Note: the PDK is modified. The flow below ran on IHP SG13G2 with a modified .lib file, in which the cells' delays, pin capacitances and power were randomly rescaled. The results are therefore not those of the original IHP SG13G2. The other PDK files (.lef, .gds, wire RC) are unchanged.

--- config.mk ---
export PLATFORM = ihp-sg13g2
export DESIGN_NAME = rx_ppe_ch_arb
export DESIGN_NICKNAME = d
export VERILOG_FILES = /design/src/rtl/rx_ppe_ch_arb.sv
export SDC_FILE = /design/constraint.sdc
export NUM_CORES = 1
export LEC_CHECK = 0
export BUFFER_PORTS_ARGS = -buffer_cell sg13g2_buf_2
export CAP_MARGIN = 5
export CORE_UTILIZATION = 64
export DETAILED_ROUTE_END_ITERATION = 6
export LIB_FILES = /design/modified/sg13g2_stdcell_typ_1p20V_25C.lib
export PLACE_DENSITY = 0.88
export SYNTH_ARGS = -nofsm -noshare
export SYNTH_HDL_FRONTEND = slang
export SYNTH_SLANG_ARGS = --single-unit
--- constraint.sdc ---
create_clock -name cclk -period 4.1 [get_ports cclk]
set_input_delay 0.41 -clock cclk [delete_from_list [all_inputs] [get_ports cclk]]
set_output_delay 0.41 -clock cclk [all_outputs]
set_load 0.01 [all_outputs]
--- src/rtl/rx_ppe_ch_arb.sv ---
// Multi-channel RX PPE ingress: per-channel flit FIFOs merged by a packet-locked
// round-robin arbiter into one channel-tagged, registered output stream.
module rx_ppe_ch_arb #(
   parameter int NUM_CH = 4,
   parameter int DATA_W = 64,
   parameter int DEPTH  = 4,
   parameter int CH_W   = $clog2(NUM_CH > 1 ? NUM_CH : 2)
) (
   input  logic                     cclk,
   input  logic                     reset,
   input  logic [NUM_CH-1:0]        in_valid,
   output logic [NUM_CH-1:0]        in_ready,
   input  logic [NUM_CH*DATA_W-1:0] in_data,
   input  logic [NUM_CH-1:0]        in_sop,
   input  logic [NUM_CH-1:0]        in_eop,
   input  logic [NUM_CH-1:0]        cfg_ch_en,
   output logic                     out_valid,
   input  logic                     out_ready,
   output logic [DATA_W-1:0]        out_data,
   output logic                     out_sop,
   output logic                     out_eop,
   output logic [CH_W-1:0]          out_ch,
   output logic [NUM_CH-1:0]        err_orphan
);

   // state    | meaning
   // S_IDLE   | between packets; scan from r_rr_ptr for an enabled SOP head, drop orphan heads
   // S_LOCKED | mid-packet on r_lock_ch; only that FIFO feeds the output until EOP

   localparam int AW = $clog2(DEPTH);
   localparam int EW = DATA_W + 2;
   localparam logic [CH_W:0]   NCH     = (CH_W+1)'(NUM_CH);
   localparam logic [CH_W-1:0] LAST_CH = CH_W'(NUM_CH - 1);

   typedef enum logic {S_IDLE, S_LOCKED} state_t;

   state_t            r_state;
   logic [CH_W-1:0]   r_rr_ptr;
   logic [CH_W-1:0]   r_lock_ch;
   logic [AW:0]       r_wptr [NUM_CH];
   logic [AW:0]       r_rptr [NUM_CH];
   logic [EW-1:0]     r_mem  [NUM_CH][DEPTH];
   logic              r_out_valid;
   logic [DATA_W-1:0] r_out_data;
   logic              r_out_sop;
   logic              r_out_eop;
   logic [CH_W-1:0]   r_out_ch;
   logic [NUM_CH-1:0] r_err_orphan;

   logic [NUM_CH-1:0] w_empty, w_full, w_hsop, w_push, w_pop, w_orphan;
   logic [EW-1:0]     w_head [NUM_CH];
   logic              w_load_ok;
   logic              w_found;
   logic [CH_W-1:0]   w_sel;
   logic [CH_W:0]     w_idx;
   logic [EW-1:0]     w_sel_head;
   logic [CH_W-1:0]   w_rr_next;

   always_comb begin
      w_empty = '0;
      w_full  = '0;
      w_hsop  = '0;
      for (int c = 0; c < NUM_CH; c++) begin
         w_empty[c] = (r_wptr[c] == r_rptr[c]);
         w_full[c]  = (r_wptr[c][AW] != r_rptr[c][AW]) &&
                      (r_wptr[c][AW-1:0] == r_rptr[c][AW-1:0]);
         w_head[c]  = r_mem[c][r_rptr[c][AW-1:0]];
         w_hsop[c]  = w_head[c][EW-1];
      end
   end

   // Ready depends only on registered occupancy and reset, never on out_ready.
   assign in_ready  = reset ? ~w_full : '0;
   assign w_push    = in_valid & in_ready;
   assign w_load_ok = !r_out_valid || out_ready;

   always_comb begin
      w_found  = 1'b0;
      w_sel    = '0;
      w_idx    = '0;
      w_orphan = '0;
      if (r_state == S_IDLE) begin
         w_orphan = ~w_empty & ~w_hsop;
         if (w_load_ok) begin
            for (int i = 0; i < NUM_CH; i++) begin
               w_idx = {1'b0, r_rr_ptr} + (CH_W+1)'(i);
               if (w_idx >= NCH) w_idx = w_idx - NCH;
               if (!w_found && !w_empty[w_idx[CH_W-1:0]] && w_hsop[w_idx[CH_W-1:0]] &&
                   cfg_ch_en[w_idx[CH_W-1:0]]) begin
                  w_found = 1'b1;
                  w_sel   = w_idx[CH_W-1:0];
               end
            end
         end
      end else if (w_load_ok && !w_empty[r_lock_ch]) begin
         w_found = 1'b1;
         w_sel   = r_lock_ch;
      end
      w_pop = w_orphan;
      if (w_found) w_pop[w_sel] = 1'b1;
      w_sel_head = w_head[w_sel];
      w_rr_next  = (w_sel == LAST_CH) ? '0 : w_sel + CH_W'(1);
   end

   always_ff @(posedge cclk) begin
      for (int c = 0; c < NUM_CH; c++)
         if (w_push[c])
            r_mem[c][r_wptr[c][AW-1:0]] <= {in_sop[c], in_eop[c], in_data[c*DATA_W +: DATA_W]};
   end

   always_ff @(posedge cclk) begin
      if (!reset) begin
         r_state      <= S_IDLE;
         r_rr_ptr     <= '0;
         r_lock_ch    <= '0;
         r_out_valid  <= 1'b0;
         r_out_data   <= '0;
         r_out_sop    <= 1'b0;
         r_out_eop    <= 1'b0;
         r_out_ch     <= '0;
         r_err_orphan <= '0;
         for (int c = 0; c < NUM_CH; c++) begin
            r_wptr[c] <= '0;
            r_rptr[c] <= '0;
         end
      end else begin
         for (int c = 0; c < NUM_CH; c++) begin
            if (w_push[c]) r_wptr[c] <= r_wptr[c] + (AW+1)'(1);
            if (w_pop[c])  r_rptr[c] <= r_rptr[c] + (AW+1)'(1);
         end
         r_err_orphan <= w_orphan;
         if (w_found) begin
            r_out_valid <= 1'b1;
            r_out_data  <= w_sel_head[DATA_W-1:0];
            r_out_sop   <= w_sel_head[EW-1];
            r_out_eop   <= w_sel_head[EW-2];
            r_out_ch    <= w_sel;
            if (r_state == S_IDLE) begin
               r_rr_ptr <= w_rr_next;
               if (!w_sel_head[EW-2]) begin
                  r_state   <= S_LOCKED;
                  r_lock_ch <= w_sel;
               end
            end else if (w_sel_head[EW-2]) begin
               r_state <= S_IDLE;
            end
         end else if (out_ready) begin
            r_out_valid <= 1'b0;
         end
      end
   end

   assign out_valid  = r_out_valid;
   assign out_data   = r_out_data;
   assign out_sop    = r_out_sop;
   assign out_eop    = r_out_eop;
   assign out_ch     = r_out_ch;
   assign err_orphan = r_err_orphan;

endmodule

--- ihp-sg13g2_excerpts/config.mk ---
# From ihp-sg13g2/config.mk (excerpt)
# The design's config.mk overrides what is set with ?=.
export DONT_USE_CELLS += \
sg13g2_lgcp_1 \
sg13g2_sighold \
sg13g2_slgcp_1 \
sg13g2_dfrbp_2
export CORE_MARGIN ?= 17.5
export PLACE_DENSITY ?= 0.65
export MIN_ROUTING_LAYER    ?= Metal2
export MAX_ROUTING_LAYER    ?= Metal5
--- ihp-sg13g2_excerpts/tech.lef ---
# From ihp-sg13g2/lef/sg13g2_tech.lef (excerpt)
LAYER Metal1
  TYPE ROUTING ;
  DIRECTION HORIZONTAL ;
  PITCH 0.42 ;
  WIDTH 0.16 ;
END Metal1
LAYER Metal2
  TYPE ROUTING ;
  DIRECTION VERTICAL ;
  PITCH 0.48 ;
  WIDTH 0.20 ;
END Metal2
LAYER Metal3
  TYPE ROUTING ;
  DIRECTION HORIZONTAL ;
  PITCH 0.42 ;
  WIDTH 0.20 ;
END Metal3
LAYER Metal4
  TYPE ROUTING ;
  DIRECTION VERTICAL ;
  PITCH 0.48 ;
  WIDTH 0.20 ;
END Metal4
LAYER Metal5
  TYPE ROUTING ;
  DIRECTION HORIZONTAL ;
  PITCH 0.42 ;
  WIDTH 0.20 ;
END Metal5
# From ihp-sg13g2/lef/sg13g2_stdcell.lef (excerpt)
SITE CoreSite
  CLASS CORE ;
  SIZE 0.48 BY 3.78 ;
END CoreSite
--- ihp-sg13g2_excerpts/setRC.tcl ---
# From ihp-sg13g2/setRC.tcl (excerpt)
# Resistance in kohm and capacitance in pF, per um of wire. Final timing uses extracted values instead.
set_layer_rc -layer Metal2 -resistance 2.53519E-03 -capacitance 1.69121E-04
set_layer_rc -layer Metal3 -resistance 1.54329E-03 -capacitance 1.82832E-04
set_layer_rc -layer Metal4 -resistance 6.31424E-04 -capacitance 1.66454E-04
set_layer_rc -layer Metal5 -resistance 6.84051E-04 -capacitance 8.57431E-05
set_wire_rc -signal -resistance 2.07259E-03 -capacitance 1.73072E-04
set_wire_rc -clock -resistance 2.48603E-03 -capacitance 1.44812E-04
--- ihp-sg13g2_excerpts/modified/cells.lib ---
/* modified .lib (not the original values) */
/* An excerpt, not the whole library; the values are the modified ones that the flow read. It holds,
   for a selection of cell families, the type with the most instances after synthesis (run 1). Some
   cells of the worst setup path after layout (run 1) are included. Delay tables are given for some
   arcs of that path, cut to the rows and columns near its slews and loads. Of an arc's conditions,
   only those that set its delay on the path are kept. The other tables are samples, cut to their
   first index points. Other cells, attributes and tables are omitted. */
/* /design/modified/sg13g2_stdcell_typ_1p20V_25C.lib (modified) */
library (sg13g2_stdcell_typ_1p20V_25C) {
  delay_model : table_lookup;
  capacitive_load_unit (1,pf);
  leakage_power_unit : "1pW";
  time_unit : "1ns";
  voltage_unit : "1V";
  nom_voltage : 1.2;
  power_lut_template (POWER_7x7ds1) {
    variable_1 : input_transition_time;
    variable_2 : total_output_net_capacitance;
  }
  lu_table_template (TIMING_DELAY_7x7ds1) {
    variable_1 : input_net_transition;
    variable_2 : total_output_net_capacitance;
  }
  power_lut_template (passive_POWER_7x1ds1) {
    variable_1 : input_transition_time;
  }
  cell (sg13g2_a22oi_1) {
    area : 10.8486;
    cell_leakage_power : 91.6509;
    pin (Y) {
      direction : "output";
      function : "!((A1*A2)+(B1*B2))";
      max_capacitance : 0.3;
      timing () {
        related_pin : "A1";
        timing_sense : negative_unate;
        timing_type : combinational;
        when : "(A2 * B1)";
        cell_fall (TIMING_DELAY_7x7ds1) {
          index_1 ("0.0966, 0.174, 0.3294, 0.6408");
          index_2 ("0.001, 0.0234");
          values ( \
            "0.0776079, 0.185343", \
            "0.098396, 0.223501", \
            "0.127667, 0.284393", \
            "0.168562, 0.375732" \
          );
        }
      }
    }
    pin (A1) {
      direction : "input";
      capacitance : 0.00341397;
    }
    pin (A2) {
      direction : "input";
      capacitance : 0.00340526;
    }
    pin (B1) {
      direction : "input";
      capacitance : 0.00334166;
    }
    pin (B2) {
      direction : "input";
      capacitance : 0.00331693;
    }
  }
  cell (sg13g2_and2_1) {
    area : 9.072;
    cell_leakage_power : 130.73;
    pin (X) {
      direction : "output";
      function : "(A*B)";
      max_capacitance : 0.3;
    }
    pin (A) {
      direction : "input";
      capacitance : 0.00239001;
    }
    pin (B) {
      direction : "input";
      capacitance : 0.00238395;
    }
  }
  cell (sg13g2_and3_1) {
    area : 12.7008;
    pin (X) {
      direction : "output";
      function : "(A*B*C)";
      max_capacitance : 0.3;
      timing () {
        related_pin : "C";
        timing_sense : positive_unate;
        timing_type : combinational;
        cell_fall (TIMING_DELAY_7x7ds1) {
          index_1 ("0.174, 0.3294, 0.6408");
          index_2 ("0.001, 0.0234");
          values ( \
            "0.211202, 0.307228", \
            "0.271689, 0.372894", \
            "0.355375, 0.468217" \
          );
        }
      }
    }
    pin (A) {
      direction : "input";
      capacitance : 0.00238358;
    }
    pin (B) {
      direction : "input";
      capacitance : 0.00236355;
    }
    pin (C) {
      direction : "input";
      capacitance : 0.00237113;
    }
  }
  cell (sg13g2_buf_1) {
    area : 7.2576;
    cell_leakage_power : 56.2617;
    pin (X) {
      direction : "output";
      function : "A";
      max_capacitance : 0.3;
      timing () {
        related_pin : "A";
        timing_sense : positive_unate;
        timing_type : combinational;
        cell_rise (TIMING_DELAY_7x7ds1) {
          index_1 ("0.174, 0.3294, 0.6408, 1.263");
          index_2 ("0.039, 0.0648, 0.108");
          values ( \
            "0.304367, 0.406516, 0.577162", \
            "0.349584, 0.451272, 0.621717", \
            "0.414806, 0.516365, 0.686177", \
            "0.508648, 0.609396, 0.779438" \
          );
        }
      }
      internal_power () {
        related_pin : "A";
        rise_power (POWER_7x7ds1) {
          index_1 ("0.0186, 0.0966");
          index_2 ("0.001, 0.0234, 0.039");
          values ( \
            "0.00360008, 0.00385838, 0.00385175", \
            "0.00342912, 0.00364084, 0.00368922" \
          );
        }
      }
    }
    pin (A) {
      direction : "input";
      capacitance : 0.0028066;
    }
  }
  cell (sg13g2_dfrbpq_1) {
    area : 48.9888;
    cell_leakage_power : 433.939;
    pin (Q) {
      direction : "output";
      function : "IQ";
      max_capacitance : 0.3;
      timing () {
        related_pin : "CLK";
        timing_sense : non_unate;
        timing_type : rising_edge;
        cell_rise (TIMING_DELAY_7x7ds1) {
          index_1 ("0.0186, 0.0966, 0.174");
          index_2 ("0.039, 0.0648");
          values ( \
            "0.339036, 0.43103", \
            "0.388012, 0.479547", \
            "0.420699, 0.51222" \
          );
        }
      }
    }
    pin (CLK) {
      direction : "input";
      capacitance : 0.00238192;
      internal_power () {
        rise_power (passive_POWER_7x1ds1) {
          index_1 ("0.0186, 0.0966, 0.174");
          values ( \
            "0.0110468, 0.0106605, 0.0106869" \
          );
        }
      }
    }
    pin (D) {
      direction : "input";
      capacitance : 0.00122087;
    }
    pin (RESET_B) {
      direction : "input";
      capacitance : 0.00437453;
    }
    ff (IQ,IQN) {
      clear : "RESET_B'";
      clocked_on : "CLK";
      next_state : "D";
    }
  }
  cell (sg13g2_inv_1) {
    area : 5.4432;
    cell_leakage_power : 61.1131;
    pin (Y) {
      direction : "output";
      function : "!(A)";
      max_capacitance : 0.3;
      timing () {
        related_pin : "A";
        timing_sense : negative_unate;
        timing_type : combinational;
        cell_rise (TIMING_DELAY_7x7ds1) {
          index_1 ("0.0186, 0.0966, 0.174");
          index_2 ("0.001, 0.0234");
          values ( \
            "0.0228268, 0.0942356", \
            "0.0442151, 0.141391", \
            "0.0548998, 0.178743" \
          );
        }
      }
    }
    pin (A) {
      direction : "input";
      capacitance : 0.00263805;
    }
  }
  cell (sg13g2_mux2_1) {
    area : 18.144;
    cell_leakage_power : 219.242;
    pin (X) {
      direction : "output";
      function : "(!S*A0)+(S*A1)";
      max_capacitance : 0.3;
      timing () {
        related_pin : "A0";
        timing_sense : positive_unate;
        timing_type : combinational;
        cell_rise (TIMING_DELAY_7x7ds1) {
          index_1 ("0.0186, 0.0966");
          index_2 ("0.001, 0.0234");
          values ( \
            "0.0839835, 0.159055", \
            "0.121735, 0.19716" \
          );
        }
      }
      internal_power () {
        related_pin : "S";
        rise_power (POWER_7x7ds1) {
          index_1 ("0.0186, 0.0966, 0.174");
          index_2 ("0.001, 0.0234");
          values ( \
            "0.00762449, 0.00794419", \
            "0.00754776, 0.00785125", \
            "0.00752155, 0.00776557" \
          );
        }
      }
    }
    pin (A0) {
      direction : "input";
      capacitance : 0.00269713;
    }
    pin (A1) {
      direction : "input";
      capacitance : 0.00279807;
    }
    pin (S) {
      direction : "input";
      capacitance : 0.0048988;
    }
  }
  cell (sg13g2_nand2_1) {
    area : 7.2576;
    cell_leakage_power : 43.8726;
    pin (Y) {
      direction : "output";
      function : "!(A*B)";
      max_capacitance : 0.3;
      timing () {
        related_pin : "B";
        timing_sense : negative_unate;
        timing_type : combinational;
        cell_rise (TIMING_DELAY_7x7ds1) {
          index_1 ("0.0966, 0.174");
          index_2 ("0.001, 0.0234");
          values ( \
            "0.0569379, 0.145486", \
            "0.0718723, 0.183229" \
          );
        }
      }
    }
    pin (A) {
      direction : "input";
      capacitance : 0.0032611;
    }
    pin (B) {
      direction : "input";
      capacitance : 0.00336528;
    }
  }
  cell (sg13g2_nor2_1) {
    area : 7.2576;
    cell_leakage_power : 58.8757;
    pin (Y) {
      direction : "output";
      function : "!(A+B)";
      max_capacitance : 0.3;
    }
    pin (A) {
      direction : "input";
      capacitance : 0.00297987;
    }
    pin (B) {
      direction : "input";
      capacitance : 0.00286068;
    }
  }
  cell (sg13g2_nor3_1) {
    area : 9.072;
    pin (Y) {
      direction : "output";
      function : "!(A+B+C)";
      max_capacitance : 0.3;
      timing () {
        related_pin : "B";
        timing_sense : negative_unate;
        timing_type : combinational;
        cell_rise (TIMING_DELAY_7x7ds1) {
          index_1 ("0.0966, 0.174, 0.3294");
          index_2 ("0.001, 0.0234");
          values ( \
            "0.136041, 0.421441", \
            "0.158516, 0.458438", \
            "0.188152, 0.529069" \
          );
        }
      }
    }
    pin (A) {
      direction : "input";
      capacitance : 0.00295076;
    }
    pin (B) {
      direction : "input";
      capacitance : 0.00296181;
    }
    pin (C) {
      direction : "input";
      capacitance : 0.00284078;
    }
  }
  cell (sg13g2_o21ai_1) {
    area : 9.072;
    cell_leakage_power : 60.7872;
    pin (Y) {
      direction : "output";
      function : "!((A1+A2)*B1)";
      max_capacitance : 0.3;
      timing () {
        related_pin : "A1";
        timing_sense : negative_unate;
        timing_type : combinational;
        cell_rise (TIMING_DELAY_7x7ds1) {
          index_1 ("0.0186, 0.0966");
          index_2 ("0.001, 0.0234, 0.039");
          values ( \
            "0.121652, 0.407001, 0.602391", \
            "0.173534, 0.465978, 0.661883" \
          );
        }
      }
    }
    pin (A1) {
      direction : "input";
      capacitance : 0.00279839;
    }
    pin (A2) {
      direction : "input";
      capacitance : 0.0027727;
    }
    pin (B1) {
      direction : "input";
      capacitance : 0.00266399;
    }
  }
  cell (sg13g2_or3_1) {
    area : 12.7008;
    cell_leakage_power : 64.6192;
    pin (X) {
      direction : "output";
      function : "(A+B+C)";
      max_capacitance : 0.3;
      timing () {
        related_pin : "B";
        timing_sense : positive_unate;
        timing_type : combinational;
        cell_fall (TIMING_DELAY_7x7ds1) {
          index_1 ("0.0966, 0.174, 0.3294");
          index_2 ("0.001, 0.0234, 0.039");
          values ( \
            "0.24691, 0.365813, 0.426243", \
            "0.279927, 0.401329, 0.462158", \
            "0.330451, 0.45711, 0.518733" \
          );
        }
      }
    }
    pin (A) {
      direction : "input";
      capacitance : 0.00272394;
    }
    pin (B) {
      direction : "input";
      capacitance : 0.00265401;
    }
    pin (C) {
      direction : "input";
      capacitance : 0.00252323;
    }
  }
  cell (sg13g2_tiehi) {
    area : 7.2576;
    cell_leakage_power : 37.1623;
    pin (L_HI) {
      direction : "output";
      function : "1";
    }
  }
  cell (sg13g2_xor2_1) {
    area : 14.5152;
    cell_leakage_power : 190.362;
    pin (X) {
      direction : "output";
      function : "(A^B)";
      max_capacitance : 0.3;
      timing () {
        related_pin : "B";
        timing_sense : non_unate;
        timing_type : combinational;
        cell_fall (TIMING_DELAY_7x7ds1) {
          index_1 ("0.174, 0.3294");
          index_2 ("0.001, 0.0234, 0.039");
          values ( \
            "0.12491, 0.307028, 0.405284", \
            "0.161369, 0.391281, 0.505727" \
          );
        }
      }
    }
    pin (A) {
      direction : "input";
      capacitance : 0.00574527;
    }
    pin (B) {
      direction : "input";
      capacitance : 0.00513561;
    }
  }
}
The following results are with the modified .lib, not the original.
Word-level counts from Yosys, hierarchy flattened
Memory sizes are Yosys's and may differ from the RTL's.
Cells that the tools add are included.

storage, ports and cells
  bits in registers = 78
  bits in latches = 0
  RAM bits = 1080
  ROM bits = 0
  output and inout port bits = 77
  word-level logic and storage cells = 251
  memories = 3

memories
  name    words  bits a word  rd ports  clocked after memory_dff  write ports  line  source
  r_mem   4      264          4         0                         4            42    logic [EW-1:0] r_mem [NUM_CH][DEPTH];
  r_rptr  4      3            4         0                         4            41    logic [AW:0] r_rptr [NUM_CH];
  r_wptr  4      3            4         0                         4            40    logic [AW:0] r_wptr [NUM_CH];

operators by class
  $add $sub $neg = 16
  multiply operators = 0
  divide/modulo/power cells = 0
  order comparisons = 24
  equal/unequal tests = 13
  shift-type cells = 0
  mux-type cells = 127
  bitwise logic cells = 25
  reductions and logical operators = 34

operators with widths
  cell                                                                   count
  264-bit 2-to-1 mux                                                     4
  66-bit 2-to-1 mux                                                      14
  66-bit binary-select mux with 2-bit select                             5
  66-bit demux with 2-bit select                                         4
  1-bit 2-to-1 mux                                                       55
  2-bit 2-to-1 mux                                                       20
  3-bit greater-or-equal comparator (second input constant)              12
  2-bit NOT with 3-bit output                                            9
  1-bit binary-select mux with 2-bit select                              13
  3-bit by 1-bit adder with 3-bit output (second input constant)         8
  3-bit 2-to-1 mux                                                       8
  1-bit logical AND                                                      21
  2-bit by 3-bit < comparator with 1-bit output (second input constant)  6
  3-bit == test                                                          4
  3-bit by 1-bit < comparator with 1-bit output (second input constant)  4
  4-bit 2-to-1 mux                                                       3
  4-bit NOT                                                              3
  1-bit logical NOT                                                      9
  4-bit bitwise AND                                                      2
  2-bit == test                                                          4
  1-bit OR                                                               8
  2-bit by 1-bit subtractor with 2-bit output (second input constant)    4
  2-bit by 2-bit adder with 3-bit output (second input constant)         2
  1-bit inequality test                                                  4
  other kinds (12)                                                       13

Longest topological paths before layout
Gate-level depths: netlist (run 1).

  depth in word-level cells = 43
  depth in mapped cells = 16
  depth with buffers taken out = 9

Least setup slack after synthesis (run 1)
Ideal clock, no wire load.

  path type = register to register
  from = mem r_wptr[1][1] in the netlist's numbering
  to = mem r_rptr[2][2] in the netlist's numbering
  library setup time = 0.165 ns
  arrival time = 2.542 ns
  required time = 3.935 ns
  slack = 1.393 ns
  stages on the path, launching flop included = 15
  buffers on the path = 5
  cells stage by stage = dfrbpq_1 -> buf_8 -> xor2_1 -> or3_1 -> buf_8 -> and3_1 -> or3_1 -> a21o_1 -> buf_4 -> a221oi_1 -> buf_4 -> o21ai_1 -> buf_2 -> or3_1 -> a21oi_1

RTL lines
  what         line
  from (decl)  40
  to (decl)    41

The excerpt's cells in the synthesized netlist (run 1)
instances and area
  library cell      count  area of all instances (µm²)
  mux2_1            1182   21446.2
  dfrbpq_1          1158   56729.0
  buf_1             169    1226.5
  nand2_1           140    1016.1
  a22oi_1           66     716.0
  nor2_1            35     254.0
  o21ai_1           21     190.5
  and2_1            20     181.4
  inv_1             15     81.6
  xor2_1            12     174.2
  or3_1             10     127.0
  nor3_1            9      81.6
  and3_1            6      76.2
  tiehi             1      7.3
  other types (18)  462    12356.1
  all cells         3306   94663.8

Worst setup path after layout (run 1), arc by arc
With extracted wires. A load is pins plus wire; the timer also models wire resistance, so a delay can differ from the table's value at that load.

launch
  path type = register to register
  clock arrival at the launching flip-flop = 0.6635 ns

arc by arc
  library cell  timing arc  edges         wire delay to the input (ns)  input slew (ns)  load (pF)  cell delay (ns)
  dfrbpq_1      CLK to Q    rise to rise  0.0000                        0.0370           0.0552     0.4078
  xor2_1        B to X      rise to fall  0.0005                        0.2913           0.0133     0.2720
  or3_1         B to X      fall to fall  0.0001                        0.1995           0.0354     0.4564
  and3_1        C to X      fall to fall  0.0011                        0.2038           0.0095     0.2597
  a221oi_1      A2 to Y     fall to rise  0.0001                        0.0696           0.0126     0.2469
  nand2b_1      A_N to Y    rise to rise  0.0002                        0.2211           0.0130     0.1649
  nand2_1       A to Y      rise to fall  0.0001                        0.0876           0.0395     0.2472
  nor3_1        B to Y      fall to rise  0.0007                        0.2503           0.0115     0.3227
  buf_1         A to X      rise to rise  0.0001                        0.3219           0.1001     0.5855
  buf_1         A to X      rise to rise  0.0039                        0.5818           0.0524     0.4542
  a22oi_1       A1 to Y     rise to fall  0.0018                        0.3118           0.0078     0.1711
  nand2_1       B to Y      fall to rise  0.0001                        0.1194           0.0088     0.0944

at the end point
  arrival time = 4.3552 ns
  required time = 4.5995 ns
  slack = 0.2442 ns

The following results are with the modified .lib, not the original.
==> results of run 1 <==
[path summary, 6_finish.rpt]
check          startpoint  slack [ns]           end
max          r_rptr[1][0]        0.24  out_data[19]
min             out_ready        0.10     out_valid
max reg2reg  r_rptr[1][0]        0.24  out_data[19]
min reg2reg   out_data[2]        0.36   out_data[2]
[layout make-up]
class / instances / area share
Inverter: 15 / 0.0006794
Timing Repair Buffer: 949 / 0.08365
Sequential cell: 1158 / 0.4720
Tie cell: 1158 / 0.06993
Multi-Input combinational cell: 1863 / 0.2948
Clock inverter: 1 / 0.00006039
Clock buffer: 209 / 0.07888
[kinds of logic (layout without fill, tap and decap cells)]
family | count (synthesis) | count (layout) | synth area share
buffers and inverters | 284 | 1174 | 0.02645
and+or+nand+nor | 275 | 275 | 0.02419
other | 1 | 1158 | 0.00007667
muxes | 1447 | 1447 | 0.3332
xor gates and xnor gates | 22 | 22 | 0.003373
DFF | 1158 | 1158 | 0.5993
AOI/OAI and AO/OA | 119 | 119 | 0.01343
[flip-flops by register name, summed over array words and instances, names as in the netlist, 2 cells and up]
register / count
out_data: 64
r_lock_ch: 2
r_wptr: 12
r_rr_ptr: 2
err_orphan: 4
out_ch: 2
r_rptr: 12
r_mem: 1056
[tightest hold or removal path, cell delays in order]
cell and delay [ns]:
buf_2 0.09, nand2b_1 0.14, a21oi_1 0.08
[metrics by stage]
stage / instance area [um^2] / setup WS (ns) / hold slack (ns) / cells
3_3_place_gp: 106400 / 0.5835 / 0.3505 / 4879
2_1_floorplan: 103100 / 1.393 / 0.3612 / 4463
6_report: 120200 / 0.2442 / 0.1050 / 5353
3_5_place_dp: 106400 / 0.4482 / 0.3500 / 4879
5_1_grt: 120200 / 0.08470 / 0.02091 / 5353
4_1_cts: 120200 / 0.3851 / 0.01208 / 5353
[synthesized netlist by cell type, types with 14 or more instances]
cell / count
buf_4: 21
mux2_1: 1182
buf_2: 67
and2_1: 20
dfrbpq_1: 1158
nand2_1: 140
nand3_1: 18
o21ai_1: 21
mux4_1: 265
a21oi_1: 17
nand2b_1: 14
buf_1: 169
inv_1: 15
nor2_1: 35
a22oi_1: 66
[where the power goes]
part           total (W)  switching, W  internal, W
Clock            0.00841       0.00375      0.00466
Sequential        0.0213       0.00140       0.0199
Combinational    0.00810       0.00379      0.00432
[layout by cell type, fill, tap and decap left out, types with 2 or more instances in the layout]
| master | count |
|---|---|
| a21o_1 | 4 |
| a21oi_1 | 17 |
| a221oi_1 | 11 |
| a22oi_1 | 66 |
| and2_1 | 20 |
| and3_1 | 6 |
| and4_1 | 4 |
| buf_1 | 298 |
| buf_16 | 209 |
| buf_2 | 381 |
| buf_4 | 2 |
| buf_8 | 4 |
| dfrbpq_1 | 1158 |
| dlygate4sd3_1 | 264 |
| inv_1 | 15 |
| mux2_1 | 1182 |
| mux4_1 | 265 |
| nand2_1 | 140 |
| nand2b_1 | 14 |
| nand3_1 | 18 |
| nand3b_1 | 3 |
| nand4_1 | 7 |
| nor2_1 | 35 |
| nor2b_1 | 2 |
| nor3_1 | 9 |
| o21ai_1 | 21 |
| or2_1 | 4 |
| or3_1 | 10 |
| tiehi | 1158 |
| xnor2_1 | 10 |
| xor2_1 | 12 |
[routing by layer]
layer,part of all wire,vias to the layer above,global-route usage
Metal4,0.039,19,0.004211
Metal1,-,16410,-
Metal2,0.55,16670,0.3919
Metal3,0.41,1034,0.2227
Metal5,0.0017,-,0.0007312
==> impl_results.md, run 1 <==
* Outcome: complete, but fails checks
* Violated checks: fanout limit
* Residual DRC at 0
* Pre-antenna DRT Iters at 5
* Nets at 5614
* CP Class: reg -> reg
* Boundary pin count at around 350
* Slew headroom at 0.6341
* Period minus WS final at 3.856 ns
* Num CTS Buffers at between 150 and 200
* CTS max path bufs at 4
* Crit path max fanout at 8
* Average wire per standard cell at approximately 40 um
* P_leak at 1938 nW
* Skew-Pair Late Insertion Delay at about 0.7 ns
* Yosys cell types at 32
* Largest net degree at the start of global routing at 17
* RSZ-0062 raised after global routing: no
* Worst Tran Pin Value at a little over 0.9 ns
* Hold_buf cts at about 260
* Final TNS setup at 0 ns
* Arrival @ worst endpoint at 4.36 ns
* Multi-input logic area at 35430 um^2
* CP endpoint kind: flip-flop
* Clock transition at path regs at 0.04 ns
* Port Buf Inserts at roughly 350
* Critical Path Start Type: flip-flop
* Top cell type's share of synthesized area at 0.5993
* Die height at roughly 420 um
* Final WL at about 210 mm
* ANT cells at 0
* Largest cells by area after synthesis: dfrbpq_1, mux2_1, mux4_1, buf_1, nand2_1
* Die Footprint at 176100 um^2
* Slew Limit Fails at 0
* Detailed-route via count at 34140
* Slowest CP cell: buf_1
* Avg Cell Area, Syn at 28.63 um^2
* Register area share after synthesis at 0.5993
* Yosys reg bits at about 1200
* Initial DRC count at 2239
* Ys flop type: dfrbpq_1
* Max-cap violation count at 0
* # rows at around 100
* H-tree levels at 5
* Routed Metal2 length at ~120 mm
* Synthesized cell area at approximately 95000 um^2
* DR WL Metal4 at around 8.1 mm
* Worst hold path stage count at 3
* CTS resizes at 0
* Area leader, netlist: dfrbpq_1
* Pwr dens at ~310 nW/um^2
* Ys Warns at 1
* Post-CTS Setup Bufs at 0
* WL Metal3 at ~87 mm
* Share of layout cells above drive strength 1 at 0.1121
* Worst path top cell family by delay: simple AND/OR/NAND/NOR gates
* Area delta synth->final at 26.95%
* Die width at approximately 420 um
* Core area at around 150000 um^2
* DR vias/cell at around 6.4
* Critical path depth at 11
* Dpl hpwl at between 100 and 150 mm
* Final Util at 0.8198
* Total power at between 0.03 and 0.04 W
* Sequential cell area at roughly 57000 um^2
* Highest clock rate at 259.4 MHz
* Vias in the first global route at around 36000
* Final hold vios at 0
* Worst path max stage delay at ~0.6 ns
* Critical Path, Cell by Cell: xor2_1 > or3_1 > and3_1 > a221oi_1 > nand2b_1 > nand2_1 > nor3_1 > buf_1 > buf_1 > a22oi_1 > nand2_1
* First-pass GRT wire length at 304.5 mm
* Clock skew at around 0.02 ns
* Root buffer cell: buf_16
* Final GP Congestion at around 0.53
* Min-delay worst type: in -> reg
* R2R cell count at 11
* Initial core utilization at 0.6457
* Initial antenna violation count at 0
* Grt ovf at 0
* All-Layer GR Usage at 0.1508
* Buf/Inv on CP at 2
* Tapcell Cnt at 0
* Synth Instances at approximately 3300
* Setup-failing EPs final at 0
* CTS tree: built
* Fillers at ~4300
* Final ANT Viol Nets at 0
* Max-fanout violation count at 1
* Worst Path Required at about 4.6 ns
* Crit share post-route at 0.9404
* Peak supply drop at around 5.4 mV
* CTS Sinks at 1158
No activity file was read; power rests on OpenSTA's default activity.
==> inputs of run 2 (changes only) <==
--- a/config.mk
+++ b/config.mk
@@ -7,10 +7,10 @@
 export LEC_CHECK = 0
 export BUFFER_PORTS_ARGS = -buffer_cell sg13g2_buf_2
 export CAP_MARGIN = 5
-export CORE_UTILIZATION = 64
+export CORE_UTILIZATION = 59
 export DETAILED_ROUTE_END_ITERATION = 6
 export LIB_FILES = /design/modified/sg13g2_stdcell_typ_1p20V_25C.lib
-export PLACE_DENSITY = 0.88
+export PLACE_DENSITY = 0.82
 export SYNTH_ARGS = -nofsm -noshare
 export SYNTH_HDL_FRONTEND = slang
 export SYNTH_SLANG_ARGS = --single-unit
==> constraint.sdc (replaced) <==
create_clock -name cclk -period 4.8 [get_ports cclk]
set_input_delay 0.48 -clock cclk [delete_from_list [all_inputs] [get_ports cclk]]
set_output_delay 0.48 -clock cclk [all_outputs]
set_load 0.01 [all_outputs]
The following results are with the modified .lib, not the original.
==> run 2 against run 1 <==
Against the previous run:
- sequential power down 15%
- fmax is 0.49% higher
- the flow still finishes with violations (fanout limit)
- combinational power shrank 17%
- critical path type unchanged
- clock skew shrank 0.0016 ns
==> impl_results.md, run 2 (synthesis gave the netlist of run 1 again) <==
* Arrival @ worst endpoint at 4.34 ns (was 4.36 ns)
* Core area at 158700 um^2 (was 146600 um^2)
* Initial antenna violation count at 1 (was 0)
* Slew headroom at 0.6327 (was 0.6341)
* Slowest CP cell: dfrbpq_1 (was buf_1)
* Multi-input logic area at 35430 um^2 (unchanged)
* Clock skew at 0.01884 ns (was 0.02039 ns)
* Critical Path Start Type: flip-flop (unchanged)
* Vias in the first global route at 34460 (was 35980)
* Root buffer cell: buf_16 (unchanged)
* Nets at 5563 (was 5614)
* Most frequent cells in the layout: mux2_1, dfrbpq_1, tiehi, buf_2, buf_1 (unchanged)
* Tapcell Cnt at 0 (unchanged)
* Port Buf Inserts at 351 (unchanged)
* Max-cap violation count at 0 (unchanged)
* CTS tree: built (unchanged)
* Max reg flops at 1056 (unchanged)
* Average wire per standard cell at 36.22 um (was 39.30 um)
* Boundary pin count at 352 (unchanged)
* Peak supply drop at 5.283 mV (was 5.440 mV)
* Pwr dens at 266.9 nW/um^2 (was 314.4 nW/um^2)
* CP endpoint kind: flip-flop (unchanged)
* Dpl hpwl at 143.2 mm (was 142.1 mm)
* Outcome: complete, but fails checks (unchanged)
* WL Metal3 at 83.71 mm (was 86.80 mm)
* Min-delay worst type: in -> reg (unchanged)
* Initial core utilization at 0.5965 (was 0.6457)
* Die Footprint at 189700 um^2 (was 176100 um^2)
* RSZ-0062 raised after global routing: no (unchanged)
* Commonest non-fill, non-tap cell in the layout: mux2_1 (unchanged)
* P_leak at 2395 nW (was 1938 nW)
* Hold_buf cts at 196 (was 264)
* CTS Sinks at 1158 (unchanged)
* Num CTS Buffers at 194 (unchanged)
* Final TNS setup at 0 ns (unchanged)
* Highest Signal Layer: Metal5 (unchanged)
* Final hold vios at 0 (unchanged)
* Post-CTS Setup Bufs at 0 (unchanged)
* CTS resizes at 0 (unchanged)
* Critical Path, Cell by Cell: xor2_1 > or3_1 > and3_1 > or3_1 > a21o_1 > nand2_1 > buf_2 > buf_4 > buf_1 > mux2_1 > a22oi_1 > nand2_1 (was xor2_1 > or3_1 > and3_1 > a221oi_1 > nand2b_1 > nand2_1 > nor3_1 > buf_1 > buf_1 > a22oi_1 > nand2_1)
* Detailed-route via count at 31800 (was 34140)
* CP Class: reg -> reg (unchanged)
* Crit path max fanout at 8 (unchanged)
* Pre-antenna DRT Iters at 5 (unchanged)
* Share of layout cells above drive strength 1 at 0.1137 (was 0.1121)
* Worst hold slack at 0.09994 ns (was 0.1050 ns)
* Slew Limit Fails at 0 (unchanged)
* Worst path top cell family by delay: simple AND/OR/NAND/NOR gates (unchanged)
* Routed Metal2 length at 103.7 mm (was 115.1 mm)
* Setup-failing EPs final at 0 (unchanged)
* # rows at 105 (was 101)
* Final Util at 0.7526 (was 0.8198)
* H-tree levels at 5 (unchanged)
* CTS max path bufs at 4 (unchanged)
* DR WL Metal4 at 4.715 mm (was 8.139 mm)
* Skew-Pair Late Insertion Delay at 0.67 ns (was 0.68 ns)
* Highest clock rate at 260.6 MHz (was 259.4 MHz)
* DR vias/cell at 5.993 (was 6.378)
* Clock transition at path regs at 0.04 ns (about the same)
* Largest net degree at the start of global routing at 17 (unchanged)
* Period minus WS final at 3.837 ns (was 3.856 ns)
* Die height at 435.6 um (was 419.6 um)
* Max-fanout violation count at 2 (was 1)
* Grt ovf at 0 (unchanged)
* First-pass GRT wire length at 279.2 mm (was 304.5 mm)
* Final ANT Viol Nets at 0 (unchanged)
* Area delta synth->final at 26.17% (was 26.95%)
* Residual DRC at 0 (unchanged)
* Worst Tran Pin Value at 0.9209 ns (was 0.9174 ns)
* Worst Path Required at 5.31 ns (was 4.60 ns)
* All-Layer GR Usage at 0.1278 (was 0.1508)
* Initial DRC count at 1752 (was 2239)
* Worst path max stage delay at 0.47 ns (was 0.59 ns)
* Crit share post-route at 0.7994 (was 0.9404)
* Violated checks: fanout limit (unchanged)
* Fillers at 5668 (was 4278)
* Final WL at 192.2 mm (was 210.4 mm)
* Buf/Inv on CP at 3 (was 2)
* Final GP Congestion at 0.5333 (was 0.5280)
* Die width at 435.6 um (was 419.6 um)
* Sequential cell area at 56730 um^2 (unchanged)
==> run 2: cell types whose count changed in the layout (fill, tap and decap cells not counted) <==
cell           previous run  this run
buf_2                   381       378
dlygate4sd3_1           264       217
buf_1                   298       291
buf_8                     4         3
buf_4                     2         9
antennanp                 0         4
==> run 2: per-stage QoR <==
stage	cells	worst slack, ns	total power [W]	cell area, um^2
floorplan	4463	2.093	0.02275	103100
global placement	4875	1.056	0.02448	106400
detailed placement	4875	0.9938	0.02466	106400
CTS	5281	0.8988	0.03182	119100
global route	5302	0.6721	0.03296	119400
finish	5306	0.9630	0.03188	119400
==> run 2: final cells by class <==
cell class / count / area share
tie: 1158 / 0.07037
antenna: 4 / 0.0001823
clock inverter: 1 / 0.00006077
timing repair buffer: 898 / 0.07775
multi-input combinational: 1863 / 0.2966
clock buffer: 209 / 0.07937
inverter: 15 / 0.0006836
sequential: 1158 / 0.4750
==> run 2: worst paths after layout <==
path / start / endpoint / slack (ns) / cells past startpoint
worst max-delay path: r_rptr[1][0] / out_data[47] / 0.96 / 12
worst min register to register: out_data[13] / out_data[13] / 0.37 / 2
worst max register to register: r_rptr[1][0] / out_data[47] / 0.96 / 12
worst min-delay path: in_data[85] / r_mem[1][21] / 0.1 / 2
==> run 2: per-layer routing <==
| metal | up-vias | GRT usage |
|---|---|---|
| Metal5 | - | 0 |
| Metal4 | 6 | 0.004235 |
| Metal3 | 526 | 0.2036 |
| Metal2 | 14990 | 0.3132 |
| Metal1 | 16280 | - |
==> run 2: worst register-to-register path, delay by kind of cell, from the launching register on <==
| kind | cells | stage delay (ns) |
|---|---|---|
| AND/OR/NAND/NOR | 5 | 1.35 |
| buffers and inverters | 3 | 0.99 |
| flip-flops | 1 | 0.47 |
| XOR/XNOR | 1 | 0.31 |
| AO/OA/AOI/OAI | 2 | 0.29 |
| multiplexers | 1 | 0.26 |
==> run 2: power breakdown <==
group          internal (W)  total, W  switching, W
Combinational       0.00366   0.00669       0.00303
Clock               0.00398   0.00712       0.00314
Sequential           0.0170    0.0181       0.00109
Total                0.0246    0.0319       0.00726
